==> src/rtl/lfsr_pkg.sv <==
// rtl/lfsr_pkg.sv - shared types and tap/lockup helpers for the LFSR random source
//
// Purpose: maximal-length tap masks for widths 3..16, lockup-value helper,
//          and the bounded-request FSM state type.
// Ports:   none (package).
package lfsr_pkg;

  typedef enum logic [1:0] {
    IDLE = 2'd0,
    DRAW = 2'd1,
    HOLD = 2'd2
  } rng_state_t;

  // Bit i set means state bit i feeds the feedback XOR/XNOR.
  // Each mask gives period 2^width-1 for the shift-left Fibonacci form.
  function automatic logic [15:0] tap_mask(input int width);
    logic [15:0] m;
    case (width)
      3:       m = 16'h0006;
      4:       m = 16'h000C;
      5:       m = 16'h0014;
      6:       m = 16'h0030;
      7:       m = 16'h0060;
      8:       m = 16'h00B8;
      9:       m = 16'h0110;
      10:      m = 16'h0240;
      11:      m = 16'h0500;
      12:      m = 16'h0829;
      13:      m = 16'h100D;
      14:      m = 16'h2015;
      15:      m = 16'h6000;
      16:      m = 16'hD008;
      default: m = 16'h0000;
    endcase
    return m;
  endfunction

  // XNOR feedback locks up at all-ones, XOR feedback at all-zeros.
  function automatic logic [15:0] lockup(input int width, input int xnor_fb);
    logic [15:0] ones;
    ones = 16'hFFFF >> (16 - width);
    return (xnor_fb != 0) ? ones : 16'h0000;
  endfunction

endpackage

==> src/rtl/lfsr_core.sv <==
// rtl/lfsr_core.sv - Fibonacci LFSR state register with step, load and lockup substitution
//
// Purpose: holds the LFSR state; load beats step; seeds equal to the lockup
//          value are replaced by lockup ^ 1 so the state never locks up.
// Ports:
//   clk, reset   clock, synchronous active-high reset (state <= SEED)
//   step         advance one LFSR step this cycle
//   load         write seed_in (substituted) this cycle
//   seed_in      seed value for load
//   state        current registered state
//   fb           feedback bit of the current state (next state's bit 0)
module lfsr_core
  import lfsr_pkg::*;
#(
  parameter int          WIDTH = 10,
  parameter int          XNOR  = 1,
  parameter int unsigned SEED  = 0
) (
  input  logic             clk,
  input  logic             reset,
  input  logic             step,
  input  logic             load,
  input  logic [WIDTH-1:0] seed_in,
  output logic [WIDTH-1:0] state,
  output logic             fb
);

  localparam logic [15:0]      MASK16   = tap_mask(WIDTH);
  localparam logic [15:0]      LOCK16   = lockup(WIDTH, XNOR);
  localparam logic [WIDTH-1:0] MASK     = MASK16[WIDTH-1:0];
  localparam logic [WIDTH-1:0] LOCKUP   = LOCK16[WIDTH-1:0];
  localparam logic [WIDTH-1:0] SEED_W   = WIDTH'(SEED);
  localparam logic [WIDTH-1:0] SEED_RST = (SEED_W == LOCKUP) ? (SEED_W ^ WIDTH'(1)) : SEED_W;

  logic [WIDTH-1:0] state_q, state_d;

  function automatic logic [WIDTH-1:0] substitute(input logic [WIDTH-1:0] s);
    return (s == LOCKUP) ? (s ^ WIDTH'(1)) : s;
  endfunction

  always_comb begin
    fb = ^(state_q & MASK);
    if (XNOR != 0) begin
      fb = ~fb;
    end
  end

  always_comb begin
    state_d = state_q;
    if (load) begin
      state_d = substitute(seed_in);
    end else if (step) begin
      state_d = {state_q[WIDTH-2:0], fb};
    end
  end

  always_ff @(posedge clk) begin
    if (reset) begin
      state_q <= SEED_RST;
    end else begin
      state_q <= state_d;
    end
  end

  assign state = state_q;

endmodule

==> src/rtl/lfsr_rng.sv <==
// rtl/lfsr_rng.sv - LFSR random source with a bounded-value valid/ready port
//
// Purpose: free-running LFSR plus a request port returning a value in
//          [MIN, MIN+RANGE-1] by rejection sampling, falling back to
//          cand-RANGE after MAX_TRIES rejected draws.
// Ports:
//   clk, reset   clock, synchronous active-high reset
//   en           free-running step enable
//   load         load seed_in; aborts a pending request
//   seed_in      seed for load
//   lfsr_out     registered LFSR state
//   req          request a bounded value (sampled in IDLE only)
//   rand_valid   rand_data valid, held until accepted
//   rand_ready   consumer accepts rand_data
//   rand_data    bounded random value
module lfsr_rng
  import lfsr_pkg::*;
#(
  parameter int          WIDTH     = 10,
  parameter int          XNOR      = 1,
  parameter int unsigned SEED      = 0,
  parameter int          RANGE     = 5,
  parameter int          MIN       = 40,
  parameter int          DW        = 10,
  parameter int          MAX_TRIES = 4
) (
  input  logic             clk,
  input  logic             reset,
  input  logic             en,
  input  logic             load,
  input  logic [WIDTH-1:0] seed_in,
  output logic [WIDTH-1:0] lfsr_out,
  input  logic             req,
  output logic             rand_valid,
  input  logic             rand_ready,
  output logic [DW-1:0]    rand_data
);

  localparam int               RBITS    = $clog2(RANGE);
  localparam int               TRY_W    = (MAX_TRIES > 1) ? $clog2(MAX_TRIES) : 1;
  localparam logic [TRY_W-1:0] LAST_TRY = TRY_W'(MAX_TRIES - 1);
  localparam logic [RBITS:0]   RANGE_C  = (RBITS + 1)'(RANGE);
  localparam logic [DW-1:0]    RANGE_DW = DW'(RANGE);
  localparam logic [DW-1:0]    MIN_DW   = DW'(MIN);

  if (WIDTH < 3 || WIDTH > 16) begin : g_bad_width
    $error("lfsr_rng: WIDTH must be 3..16");
  end
  if (RANGE < 2 || longint'(RANGE) > (longint'(1) << WIDTH)) begin : g_bad_range
    $error("lfsr_rng: RANGE must be 2..2^WIDTH");
  end
  if (MAX_TRIES < 1) begin : g_bad_tries
    $error("lfsr_rng: MAX_TRIES must be at least 1");
  end
  if (longint'(SEED) >= (longint'(1) << WIDTH)) begin : g_bad_seed
    $error("lfsr_rng: SEED wider than WIDTH");
  end
  if ((longint'(MIN) + longint'(RANGE) - 1) >= (longint'(1) << DW)) begin : g_bad_dw
    $error("lfsr_rng: MIN+RANGE-1 does not fit in DW");
  end

  rng_state_t       fsm_q, fsm_d;
  logic [TRY_W-1:0] try_q, try_d;
  logic             rand_valid_q, rand_valid_d;
  logic [DW-1:0]    rand_data_q, rand_data_d;

  logic             lfsr_fb;
  logic             step;
  logic [RBITS-1:0] cand;
  logic [DW-1:0]    cand_dw;
  logic             cand_ok;
  logic             abort;

  // DRAW always steps so every try sees a fresh state.
  assign step = en | (fsm_q == DRAW);

  lfsr_core #(
    .WIDTH (WIDTH),
    .XNOR  (XNOR),
    .SEED  (SEED)
  ) u_core (
    .clk     (clk),
    .reset   (reset),
    .step    (step),
    .load    (load),
    .seed_in (seed_in),
    .state   (lfsr_out),
    .fb      (lfsr_fb)
  );

  // Candidate is the low RBITS of the state being stepped into this edge.
  if (RBITS == 1) begin : g_cand1
    assign cand = lfsr_fb;
  end else begin : g_candn
    assign cand = {lfsr_out[RBITS-2:0], lfsr_fb};
  end

  assign cand_dw = DW'(cand);
  assign cand_ok = ({1'b0, cand} < RANGE_C);
  assign abort   = load && (fsm_q != IDLE);

  always_ff @(posedge clk) begin
    if (reset) begin
      fsm_q        <= IDLE;
      try_q        <= '0;
      rand_valid_q <= 1'b0;
      rand_data_q  <= '0;
    end else begin
      fsm_q        <= fsm_d;
      try_q        <= try_d;
      rand_valid_q <= rand_valid_d;
      rand_data_q  <= rand_data_d;
    end
  end

  always_comb begin
    fsm_d = fsm_q;
    try_d = try_q;
    case (fsm_q)
      IDLE: begin
        if (req) begin
          fsm_d = DRAW;
          try_d = '0;
        end
      end
      DRAW: begin
        if (cand_ok || (try_q == LAST_TRY)) begin
          fsm_d = HOLD;
        end else begin
          try_d = try_q + TRY_W'(1);
        end
      end
      HOLD: begin
        if (rand_valid_q && rand_ready) begin
          fsm_d = IDLE;
        end
      end
      default: fsm_d = IDLE;
    endcase
    if (abort) begin
      fsm_d = IDLE;
    end
  end

  // Fallback subtraction is exact in DW bits: a rejected cand is below 2*RANGE.
  always_comb begin
    rand_valid_d = rand_valid_q;
    rand_data_d  = rand_data_q;
    if (abort) begin
      rand_valid_d = 1'b0;
    end else begin
      case (fsm_q)
        DRAW: begin
          if (cand_ok) begin
            rand_valid_d = 1'b1;
            rand_data_d  = cand_dw + MIN_DW;
          end else if (try_q == LAST_TRY) begin
            rand_valid_d = 1'b1;
            rand_data_d  = cand_dw - RANGE_DW + MIN_DW;
          end
        end
        HOLD: begin
          if (rand_valid_q && rand_ready) begin
            rand_valid_d = 1'b0;
          end
        end
        default: ;
      endcase
    end
  end

  assign rand_valid = rand_valid_q;
  assign rand_data  = rand_data_q;

endmodule

==> config.mk <==
export PLATFORM = ihp-sg13g2
export DESIGN_NAME = lfsr_rng
export DESIGN_NICKNAME = d
export VERILOG_FILES = /design/src/rtl/lfsr_pkg.sv /design/src/rtl/lfsr_core.sv /design/src/rtl/lfsr_rng.sv
export SDC_FILE = /design/constraint.sdc
export NUM_CORES = 1
export LEC_CHECK = 0
export BUFFER_PORTS_ARGS = -buffer_cell sg13g2_buf_2
export CAP_MARGIN = 25
export CORE_MARGIN = 24
export CORE_UTILIZATION = 45
export CTS_CLUSTER_SIZE = 5
export DETAILED_ROUTE_END_ITERATION = 12
export MAX_ROUTING_LAYER = Metal4
export PLACE_DENSITY = 0.76
export SETUP_SLACK_MARGIN = 0.5
export SYNTH_ARGS = -nofsm -noshare
export SYNTH_HDL_FRONTEND = slang
export SYNTH_SLANG_ARGS = --single-unit
export TNS_END_PERCENT = 100
==> constraint.sdc <==
create_clock -name clk -period 1.9 [get_ports clk]
set_input_delay 0 -clock clk [delete_from_list [all_inputs] [get_ports clk]]
set_output_delay 0 -clock clk [all_outputs]
set_load 0.05 [all_outputs]
# --- Yosys cells after proc, flatten, opt, wreduce, memory -nomap -nowiden ---
# Index checks and enable logic that the tools add are counted.
word_totals:
  register_bits: 25
  latch_bits: 0
  ram_bits: 0
  romBits: 0
  in_bits: 16
  out_inout_bits: 21
  wordCells: 54
  memories: 0
op_classes:
  add_sub_neg: 4
  multipliers: 0
  div: 0
  n_lt_le_gt_ge: 1
  eq_ne: 9
  shift: 0
  muxes: 16
  bitwise: 4
  reduce_logical: 15
ops:
  columns: ["cell", "n"]
  rows:
  - ["10-bit 2-to-1 mux", 4]
  - ["3-bit AND reduction", 4]
  - ["10-bit == test (second input constant)", 1]
  - ["2-bit 2-to-1 mux", 5]
  - ["2-bit nonzero test", 5]
  - ["10-bit parity", 1]
  - ["4-bit by 7-bit adder with 8-bit output (second input constant)", 1]
  - ["3-bit by 6-bit adder with 7-bit output (second input constant)", 1]
  - ["2-bit != test (second input constant)", 3]
  - ["2-bit one-hot mux with 3 select lines", 1]
  - ["2-bit == test (second input constant)", 2]
  - ["1-bit 2-to-1 mux", 4]
  - ["2-bit one-hot mux with 2 select lines", 1]
  - ["3-bit by 3-bit subtractor with 4-bit output (second input constant)", 1]
  - ["3-bit less-than comparator (second input constant)", 1]
  - ["3-bit by 2-bit != test with 1-bit output (second input constant)", 1]
  - ["1-bit inverter", 3]
  - ["2-bit by 1-bit adder with 2-bit output (second input constant)", 1]
  - ["2-bit by 1-bit == test with 1-bit output (second input constant)", 1]
  - ["1-bit logical AND", 2]
  - ["2-bit logical NOT", 1]
  - ["2-bit by 1-bit != test with 1-bit output (second input constant)", 1]
  - ["1-bit one-hot mux with 2 select lines", 1]
  - ["2-bit OR reduction", 1]
  - ["other kinds (2)", 2]

# --- Logic depth before layout (Yosys ltp) ---
# Gate-level depths: netlist of run 1.
logic_depth:
  word_depth: 6
  depth_mapped: 5
  depth_no_buf: 4

# --- By module ---
# A second synthesis of run 1 with hierarchy kept.
unflattened:
  cells_unflattened: 124
  hier_area_um2: 1983.1
by_module_without_submodules:
  columns: ["module", "instances", "cells_each", "area_per_inst_um2", "seq_area_each_um2"]
  rows:
  - ["lfsr_core", 1, 62, 1048.7, 489.9]
  - ["lfsr_rng", 1, 62, 934.4, 440.9]

# --- Least setup slack after synthesis of run 1 ---
# No wires, ideal clock.
synth_path:
  kind: "flip-flop to flip-flop"
  startpoint: "register u_core.state_q[6], in the netlist u_core.state[6]"
  endpoint: "register rand_data_q[0], in the netlist rand_data[0]"
  setup_ns: 0.138
  arrival_ns: 1.022
  required_time_ns: 1.762
  path_slack_ns: 0.740
  path_stages_with_launch: 6
  path_buffers: 1
  period_less_slack_ns: 1.160
  cell_sequence: "dfrbpq_1 -> xor2_1 -> a221oi_1 -> buf_4 -> nand2b_1 -> a221oi_1"
synth_between:
  elab_chain_len: 6
  word_cells_on_any_way: 10
  cone_classes: "add/sub: 3; order compare: 1; mux: 2; bitwise: 1; reduce/logical: 3"
synth_rtl:
  columns: ["item", "line_no", "text"]
  rows:
  - ["start: declaration", "lfsr_core.sv:35", "logic [WIDTH-1:0] state_q, state_d;"]
  - ["start signal: assignment", "lfsr_core.sv:61", "state_q <= state_d;"]
  - ["10-bit parity (*)", "lfsr_core.sv:42", "fb = ^(state_q & MASK);"]
  - ["1-bit inverter (*)", "lfsr_core.sv:44", "fb = ~fb;"]
  - ["3-bit by 3-bit subtractor with 4-bit output", "lfsr_rng.sv:159", "rand_data_d = cand_dw - RANGE_DW + MIN_DW;"]
  - ["4-bit by 7-bit adder with 8-bit output", "lfsr_rng.sv:159", null]
  - ["10-bit 2-to-1 mux", "lfsr_rng.sv:157", "end else if (try_q == LAST_TRY) begin"]
  - ["10-bit 2-to-1 mux", "lfsr_rng.sv:154", "if (cand_ok) begin"]
  - ["end signal: assignment", "lfsr_rng.sv:112", "rand_data_q <= rand_data_d;"]
  - ["end: declaration", "lfsr_rng.sv:65", "logic [DW-1:0] rand_data_q, rand_data_d;"]
# Mark *: on every way between the ends. The rest lies on a longest branch, timed or not. The select of a mux whose other input is x is not followed.
# A chain may end at the register's enable or synchronous reset.

# --- Worst setup path after layout of run 1 ---
# Same ends and word-level chain as after synthesis.

==> metrics.txt, run 1 <==
outcome complete, no violations; postcts setup bufs 0; Slew Viols, Final 0; FF-to-FF setup slack 0.64 ns; Arr. time, crit path 1.32 ns; maximum clock frequency 793 MHz; Port Buffers 31; Clock Skew 0.0137 ns; endpoints failing hold 0; setup TNS 0 ns; max-fanout violation count 0; Via Count 1109; total power 0.000887 W; multi-input logic area 905 um^2; Filler Cells Inserted 236; post-synthesis mux area share 0.905%; Synth Flop Type dfrbpq_1; WL/cell 23.2 um; HP Class in2reg; crit path max fanout 8; global-route wire length before repair 7090 um; crit end category register; post-cts sizing count 0; leakage power 118 nW; post-synthesis sequential area ratio 46.4%; Cells after Synth 137; Area Growth Syn to Fin 29.6%; drt drc 0; worst-skew pair later-pin latency 0.20 ns; row cnt 17; clock buffer count from CTS 5; die area 13200 um^2; Worst setup startpoint u_core.state[6]; Tmin final 1.26 ns; DIE WIDTH 115 um; RSZ-0062 raised after global routing no; Die Y 115 um; R2R cell count 4; GRT Resource Usage Total 7.13%; largest family of logic cells by synthesized area simple AND/OR/NAND/NOR gates; cell area after synthesis 2000 um^2; routed wire length 4640 um; Final ANT Viol Nets 0; final setup vio count 0; Nets 217; Initial Util 46.8%; most common cell after layout, fill and taps aside buf_2; DR pass1 iterations 4; Max IR drop VDD 3.92 mV; initial antenna violation count 0; vias in the first global route 1141; CTS sink count 19; commonest non-fill, non-tap cells in the layout buf_2, dfrbpq_1, tiehi; largest net degree at the start of global routing 9; register area 931 um^2; max cap viols 0; total gr overflow 0; final worst-path cycle share 66.4%; Core ar. 4290 um^2; area fraction in compound gates after synthesis 20.0%; Tightest Pin Transition 0.462 ns; CTS max path bufs 2; fraction of the mapped netlist area in simple logic gates 23.5%; final instance area 2600 um^2; share of cells above drive strength 1 18.5%; crit path to rand_data[0]; Yosys reg bits 19; YS warnings 1; library cells used by synthesis 27; syn avg cell area 14.6 um^2; WS Path Type reg2reg; io pins 37; TritonCTS clock tree done; crit path launch type register; TAP cells 0; Reg-to-Reg Start u_core.state[6]; xor/xnor share of the synthesized area 0.724%; via/cell ratio 5.55; HPWL Detailed 3620 um; required time worst endpoint 1.95 ns; ANT cells 0; Power Dens Cells 341 nW/um^2; htree depth 2; root buf cell buf_2; GP Congestion 0.638; Rel. slew slack 81.6%; FF-to-FF End rand_data[0]; placed cell areas 2400 um^2; CTS clk-pin slew, worst paths 0.06 ns; First DRT Iteration DRCs 89
==> kinds of logic (layout without fill, tap and decap cells) <==
logic type | count (synthesis) | after routing
multiplexers | 1 | 1
AND/OR/NAND/NOR | 52 | 52
flip-flops | 19 | 19
XOR/XNOR | 1 | 1
AO/OA/AOI/OAI | 40 | 40
other | 2 | 24
buffers and inverters | 22 | 63
==> stage by stage <==
step	cells	hold slack [ns]	utilization, %	setup slack [ns]
2_1_floorplan	159	0.110	-	0.740
3_3_place_gp	185	0.161	56.0	0.746
3_5_place_dp	185	0.167	56.0	0.648
4_1_cts	199	0.00227	60.2	0.641
5_1_grt	200	0.0139	60.6	0.505
6_report	200	0.0166	60.6	0.639
==> layer usage <==
metal / wire [um] / vias up / share of wire, % / GRT usage [%]
Metal1: - / 585 / - / -
Metal2: 2520 / 494 / 54 / 13.3
Metal3: 1980 / 30 / 43 / 7.86
Metal4: 137 / 0 / 3.0 / 0
Metal5: 0 / - / 0 / -
==> Yosys cell counts, types with 2 or more instances <==
master	count	area [um^2]
nor2b_1	2	18.1
nor3_1	9	81.6
inv_1	8	43.5
a21o_1	7	88.9
nand3b_1	2	25.4
o21ai_1	13	118
dfrbpq_1	19	931
and3_1	3	38.1
nor2_1	5	36.3
buf_1	12	87.1
nand3_1	8	72.6
a21oi_1	17	154
a221oi_1	2	29.0
nand2b_1	5	45.4
nand2_1	11	79.8
and2_1	3	27.2
==> final cells by class <==
cell class | instances | area share [%]
multi-input combinational | 94 | 34.8
sequential | 19 | 35.8
timing repair buffer | 49 | 19.0
clock buffer | 5 | 1.75
clock inverter | 1 | 0.209
inverter | 8 | 1.68
tie | 24 | 6.70
==> sequential cells by signal, indices dropped and copies added, names as in the netlist <==
register	flops
fsm_q	2
u_core.state	10
try_q	2
rand_valid	1
rand_data	4
==> where the power goes <==
part | total (W) | internal (W) | switching [W]
Clock | 0.000146 | 0.0000540 | 0.0000921
Combinational | 0.000162 | 0.0000573 | 0.000105
Sequential | 0.000579 | 0.000565 | 0.0000138
==> worst max-delay path: stages, from the launching register on <==
cell and delay [ns]:
dfrbpq_1 0.24, xor2_1 0.17, a221oi_1 0.43, nor3_1 0.12
a221oi_1 0.15
==> worst min-delay path by stage <==
| stage | from | end | slack, ns | cells after the start |
|---|---|---|---|---|
| floorplan | seed_in[3] | u_core.state[3] | 0.11 | 2 |
| finish | seed_in[1] | u_core.state[1] | 0.02 | 3 |
| global route | load | u_core.state[4] | 0.01 | 3 |
| detailed placement | reset | rand_data[3] | 0.17 | 2 |
| CTS | seed_in[2] | u_core.state[2] | 0.002 | 3 |
| global placement | reset | rand_data[3] | 0.16 | 2 |
==> timing repair <==
action | in CTS | in global routing
hold buffers | 8 | 1
setup endpoints to repair | 0 | 1
endpoints found under the hold margin | 9 | 1
No activity file was read; power rests on OpenSTA's default activity.
==> run 2: changes to the inputs <==
--- a/config.mk
+++ b/config.mk
@@ -5,6 +5,7 @@
 export SDC_FILE = /design/constraint.sdc
 export NUM_CORES = 1
 export LEC_CHECK = 0
+export ABC_AREA = 1
 export BUFFER_PORTS_ARGS = -buffer_cell sg13g2_buf_2
 export CAP_MARGIN = 25
 export CORE_MARGIN = 24
@@ -12,7 +13,7 @@
 export CTS_CLUSTER_SIZE = 5
 export DETAILED_ROUTE_END_ITERATION = 12
 export MAX_ROUTING_LAYER = Metal4
-export PLACE_DENSITY = 0.76
+export PLACE_DENSITY = 0.77
 export SETUP_SLACK_MARGIN = 0.5
 export SYNTH_ARGS = -nofsm -noshare
 export SYNTH_HDL_FRONTEND = slang
==> constraint.sdc (replaced) <==
create_clock -name clk -period 1.2 [get_ports clk]
set_input_delay 0 -clock clk [delete_from_list [all_inputs] [get_ports clk]]
set_output_delay 0 -clock clk [all_outputs]
set_load 0.05 [all_outputs]
==> metrics.txt, run 2 <==
Tightest Pin Transition 0.233 ns; share of cells above drive strength 1 40.1%; Port Buffers 31; end of the worst hold path fsm_q[0]; WL/cell 21.2 um; total power 0.00154 W; FF-to-FF setup slack 0.28 ns; final worst-path cycle share 76.5%; outcome complete, no violations; Final ANT Viol Nets 0; CTS max path bufs 2; CP top delay family simple AND/OR/NAND/NOR gates; CTS clk-pin slew, worst paths 0.07 ns; drt drc 0; initial antenna violation count 0; CP Cell Sequence inv_4 > nand2_2 > buf_1 > nand3_1 > nor2_2 > a21oi_2 > nand2_2 > nor2b_2; row cnt 16; syn avg cell area 13.9 um^2; hold_ws 0.0233 ns; ANT cells 0; Hold Crit Start req; Metal3 WL post-DR 1950 um; P_sw 0.000389 W; maximum clock frequency 1090 MHz; via/cell ratio 5.32; GRT Resource Usage Total 7.24%; Reg-to-Reg Start u_core.state[9]; total gr overflow 0; Initial Util 49.0%; Post-Route Utilization 72.8%; TAP cells 0; post-synthesis sequential area ratio 47.8%; vias in the first global route 1162; Rel. slew slack 90.7%; Crit. path cell count 8; library cells used by synthesis 22; CP most frequent cell nand2_2; Cells after Synth 140; cell area after synthesis 1950 um^2; Worst setup startpoint u_core.state[9]; hold depth 3; Core ar. 3980 um^2; Tmin final 0.918 ns; Largest Register u_core.state; Crit path largest cell delay 0.22 ns; routed wire length 4820 um; clock buffer count from CTS 5; switching share of total power 25.4%; max reg flops 10; clock power share 16.6%; DR pass1 iterations 4; die area 12900 um^2; routed wl Metal4 333 um; Synth Flop Type dfrbpq_1; Via Count 1207; leakage power 89.8 nW; max cap viols 0; Die Y 114 um; Yosys reg bits 19; Arr. time, crit path 1.00 ns; Filler Cells Inserted 178; max-fanout violation count 0; worst-skew pair later-pin latency 0.20 ns; Power Dens Cells 531 nW/um^2; top routing layer in use Metal4; YS warnings 1; internal power 0.00115 W; DIE WIDTH 114 um; RSZ-0062 raised after global routing yes; Comb pwr share 22.7%; Clock Skew 0.0115 ns; WS Path Type reg2reg; FF-to-FF End rand_data[0]; R2R cell count 8; Nets 242; setup TNS 0 ns; Flop pwr share 60.7%; Commonest cells post-synth nand2_1, a21oi_1, inv_1, o21ai_1, dfrbpq_1; required time worst endpoint 1.28 ns; most common cell after layout, fill and taps aside buf_2; Max IR drop VDD 8.28 mV; root buf cell buf_2; crit end category register; WP buf/inv 2; commonest non-fill, non-tap cells in the layout buf_2, buf_1, o21ai_1; final setup vio count 0; crit path max fanout 3; endpoints failing hold 0; DRT Metal2 WL 2530 um; htree depth 2; largest net degree at the start of global routing 9; leading area contributor after synthesis dfrbpq_1; io pins 37; CP max-delay cell dfrbpq_2; global-route wire length before repair 7220 um; TritonCTS clock tree done; CTS sink count 19; Area Growth Syn to Fin 48.6%; top cell type's share of synthesized area 47.8%; HPWL Detailed 3350 um; Slew Viols, Final 0; HP Class in2reg; most common cell in the netlist nand2_1; crit path launch type register; ranking of synthesized cells by area dfrbpq_1, nand2_1, a21oi_1; GP Congestion 0.603; First DRT Iteration DRCs 161
==> run 2: metrics by stage <==
step	instance area [um^2]	setup WS [ns]	cells
floorplan	2150	0.318	162
global placement	2360	0.282	188
detailed placement	2360	0.230	188
CTS	2790	0.336	224
global route	2890	0.251	227
finish	2890	0.282	227
==> run 2: repair_timing <==
| item | in CTS | in global routing |
|---|---|---|
| hold buffers | 2 | 0 |
| setup endpoints to repair | 19 | 19 |
| pin swaps | 14 | 15 |
| resized for setup | 24 | 16 |
| setup buffers | 26 | 3 |
| endpoints found under the hold margin | 3 | 0 |
==> run 2: layer usage <==
layer	vias to the layer above	global-route usage [%]
Metal2	524	13.9
Metal3	73	7.54
Metal1	610	-
Metal5	-	-
Metal4	0	0.149
==> run 2: worst max path at each step <==
stage                       to  slack, ns
2_1_floorplan         try_q[0]       0.32
3_3_place_gp   u_core.state[9]       0.28
3_5_place_dp   u_core.state[9]       0.23
4_1_cts        u_core.state[0]       0.34
5_1_grt           rand_data[0]       0.25
6_report          rand_data[0]       0.28
==> run 2: tightest hold or removal path: cells and delay by family <==
family / cells / cell delay [ns]
AND/OR/NAND/NOR: 1 / 0.07
buffers and inverters: 1 / 0.06
AO/OA/AOI/OAI: 1 / 0.07
==> run 2: kinds of logic after synthesis <==
family,synth area share [%]
and+or+nand+nor,18.9
AOI/OAI and AO/OA,20.9
buffers and inverters,11.6
other,0.746
DFF,47.8
==> run 2: cell type report <==
class	instances	area, um^2	area share (%)
Clock buffer	7	59.9	2.07
Inverter	21	140	4.83
Multi-Input combinational cell	88	893	30.8
Tie cell	24	174	6.02
Timing Repair Buffer	67	680	23.5
Clock inverter	1	5.44	0.188
Sequential cell	19	942	32.5
==> run 2: power groups by stage <==
stage / clock network, W / registers (W) / logic (W)
after global routing: 0.000287 / 0.000933 / 0.000377
after global placement: 0 / 0.000942 / 0.000248
after floorplan: 0 / 0.000998 / 0.000133
after detailed placement: 0 / 0.000944 / 0.000252
final: 0.000256 / 0.000931 / 0.000349
after CTS: 0.000258 / 0.000930 / 0.000315
==> run 3: changes to the inputs <==
--- a/config.mk
+++ b/config.mk
@@ -13,7 +13,7 @@
 export CTS_CLUSTER_SIZE = 5
 export DETAILED_ROUTE_END_ITERATION = 12
 export MAX_ROUTING_LAYER = Metal4
-export PLACE_DENSITY = 0.77
+export PLACE_DENSITY = 0.8
 export SETUP_SLACK_MARGIN = 0.5
 export SYNTH_ARGS = -nofsm -noshare
 export SYNTH_HDL_FRONTEND = slang
==> constraint.sdc (replaced) <==
create_clock -name clk -period 0.8 [get_ports clk]
set_input_delay 0 -clock clk [delete_from_list [all_inputs] [get_ports clk]]
set_output_delay 0 -clock clk [all_outputs]
set_load 0.05 [all_outputs]
==> metrics.txt, run 3 (synthesized netlist as in run 2, its figures left out) <==
CTS max path bufs 2; CTS clk-pin slew, worst paths 0.06 ns; failing checks hold timing, setup timing; htree depth 2; worst-skew pair later-pin latency 0.20 ns; Area Growth Syn to Fin 61.0%; clock buffer count from CTS 5; First DRT Iteration DRCs 85; die area 12900 um^2; Placed Cells 203; TAP cells 0; GRT Resource Usage Total 7.33%; crit path max fanout 4; crit path to try_q[0]; WL/cell 20.8 um; DP Worst Slack -0.0603 ns; FF-to-FF setup slack -0.07 ns; R2R cell count 8; Tightest Pin Transition 0.249 ns; Final ANT Viol Nets 0; Final WS setup -0.0750 ns; final worst-path cycle share 109%; Worst setup startpoint u_core.state[9]; HPWL Detailed 3460 um; routed wire length 4780 um; row cnt 16; FF-to-FF End try_q[0]; final setup vio count 15; global-route wire length before repair 7230 um; maximum clock frequency 1140 MHz; max cap viols 0; required time worst endpoint 0.89 ns; Rel. slew slack 90.1%; RSZ-0062 raised after global routing yes; hold_ws -0.0514 ns; share of cells above drive strength 1 39.6%; Largest Register u_core.state; multi-input logic area 869 um^2; Arr. time, crit path 0.97 ns; register area 960 um^2; Max IR drop VDD 4.38 mV; Reg-to-Reg Start u_core.state[9]; Via Count 1171; DIE WIDTH 114 um; Filler Cells Inserted 156; CTS sink count 19; GP Congestion 0.579; initial antenna violation count 0; Power Dens Cells 764 nW/um^2; Initial Util 49.0%; TritonCTS clock tree done; vias in the first global route 1175; Tmin final 0.875 ns; largest net degree at the start of global routing 9; most common cell after layout, fill and taps aside buf_1; root buf cell buf_2; leakage power 84.3 nW; Port Buffers 31; placed cell areas 2500 um^2; Core ar. 3980 um^2; Die Y 114 um; total gr overflow 0; HP Class in2reg; Nets 245; max-fanout violation count 0; endpoints failing hold 3; final instance area 3140 um^2; Slew Viols, Final 0; DR pass1 iterations 4; crit path launch type register; via/cell ratio 5.09; ANT cells 0; drt drc 0; WS Path Type reg2reg; io pins 37; commonest non-fill, non-tap cells in the layout buf_1, buf_2, nand2_1; crit end category register; final std cells w/o fill 230; setup TNS -0.640 ns; Clock Skew 0.00626 ns; outcome finished, violations left; max reg flops 10
-- run 3: area by class of cell --
cell class	instances	share of cell area, %
clock inverters	1	0.174
flip-flops and latches	19	30.6
multi-input cells	88	27.7
inverters	21	4.17
repair buffers	70	29.9
clock buffers	7	1.91
tie cells	24	5.56
-- run 3: timing repair --
| action | in CTS | in global routing |
|---|---|---|
| setup buffers | 13 | 6 |
| pin swaps | 2 | 7 |
| endpoints found under the hold margin | 4 | 3 |
| resized for setup | 53 | 12 |
| setup endpoints to repair | 35 | 35 |
-- run 3: how the worst min path moves through the flow --
stage	start	endpoint	slack, ns	depth (start not counted)
4_1_cts	reset	rand_data[3]	-0.06	2
5_1_grt	reset	rand_data[3]	-0.07	2
2_1_floorplan	reset	rand_data[3]	0.05	1
3_3_place_gp	reset	rand_data[1]	0.15	2
3_5_place_dp	reset	rand_data[3]	0.15	2
6_report	reset	rand_data[3]	-0.05	2
-- run 3: metrics by stage --
stage | util (%) | hold slack, ns | power [W]
finish | 78.8 | -0.0514 | 0.00240
detailed placement | 62.8 | 0.148 | 0.00183
CTS | 76.1 | -0.0590 | 0.00236
global placement | 62.8 | 0.149 | 0.00182
global route | 78.8 | -0.0670 | 0.00250
floorplan | - | 0.0527 | 0.00170
-- run 3: routing by layer --
layer / up-vias / GRT usage [%] / wire [um]
Metal3: 29 / 7.49 / 1920
Metal2: 523 / 14.4 / 2670
Metal1: 619 / - / -
Metal5: - / - / 0
Metal4: 0 / 0 / 183
-- run 3: worst max-delay path: stages (launching register included) --
cell and delay (ns):
dfrbpq_2 0.21, inv_2 0.04, nand2_2 0.05, nand3_1 0.04
buf_4 0.10, nand3_1 0.12, nand2_1 0.07, nand2_2 0.06
and2_1 0.08
-- run 3: power breakdown --
group          internal, W  switching, W  total (W)
Sequential         0.00137     0.0000393    0.00141
Combinational     0.000277      0.000328   0.000606
Clock             0.000156      0.000223   0.000380
Total              0.00181      0.000591    0.00240
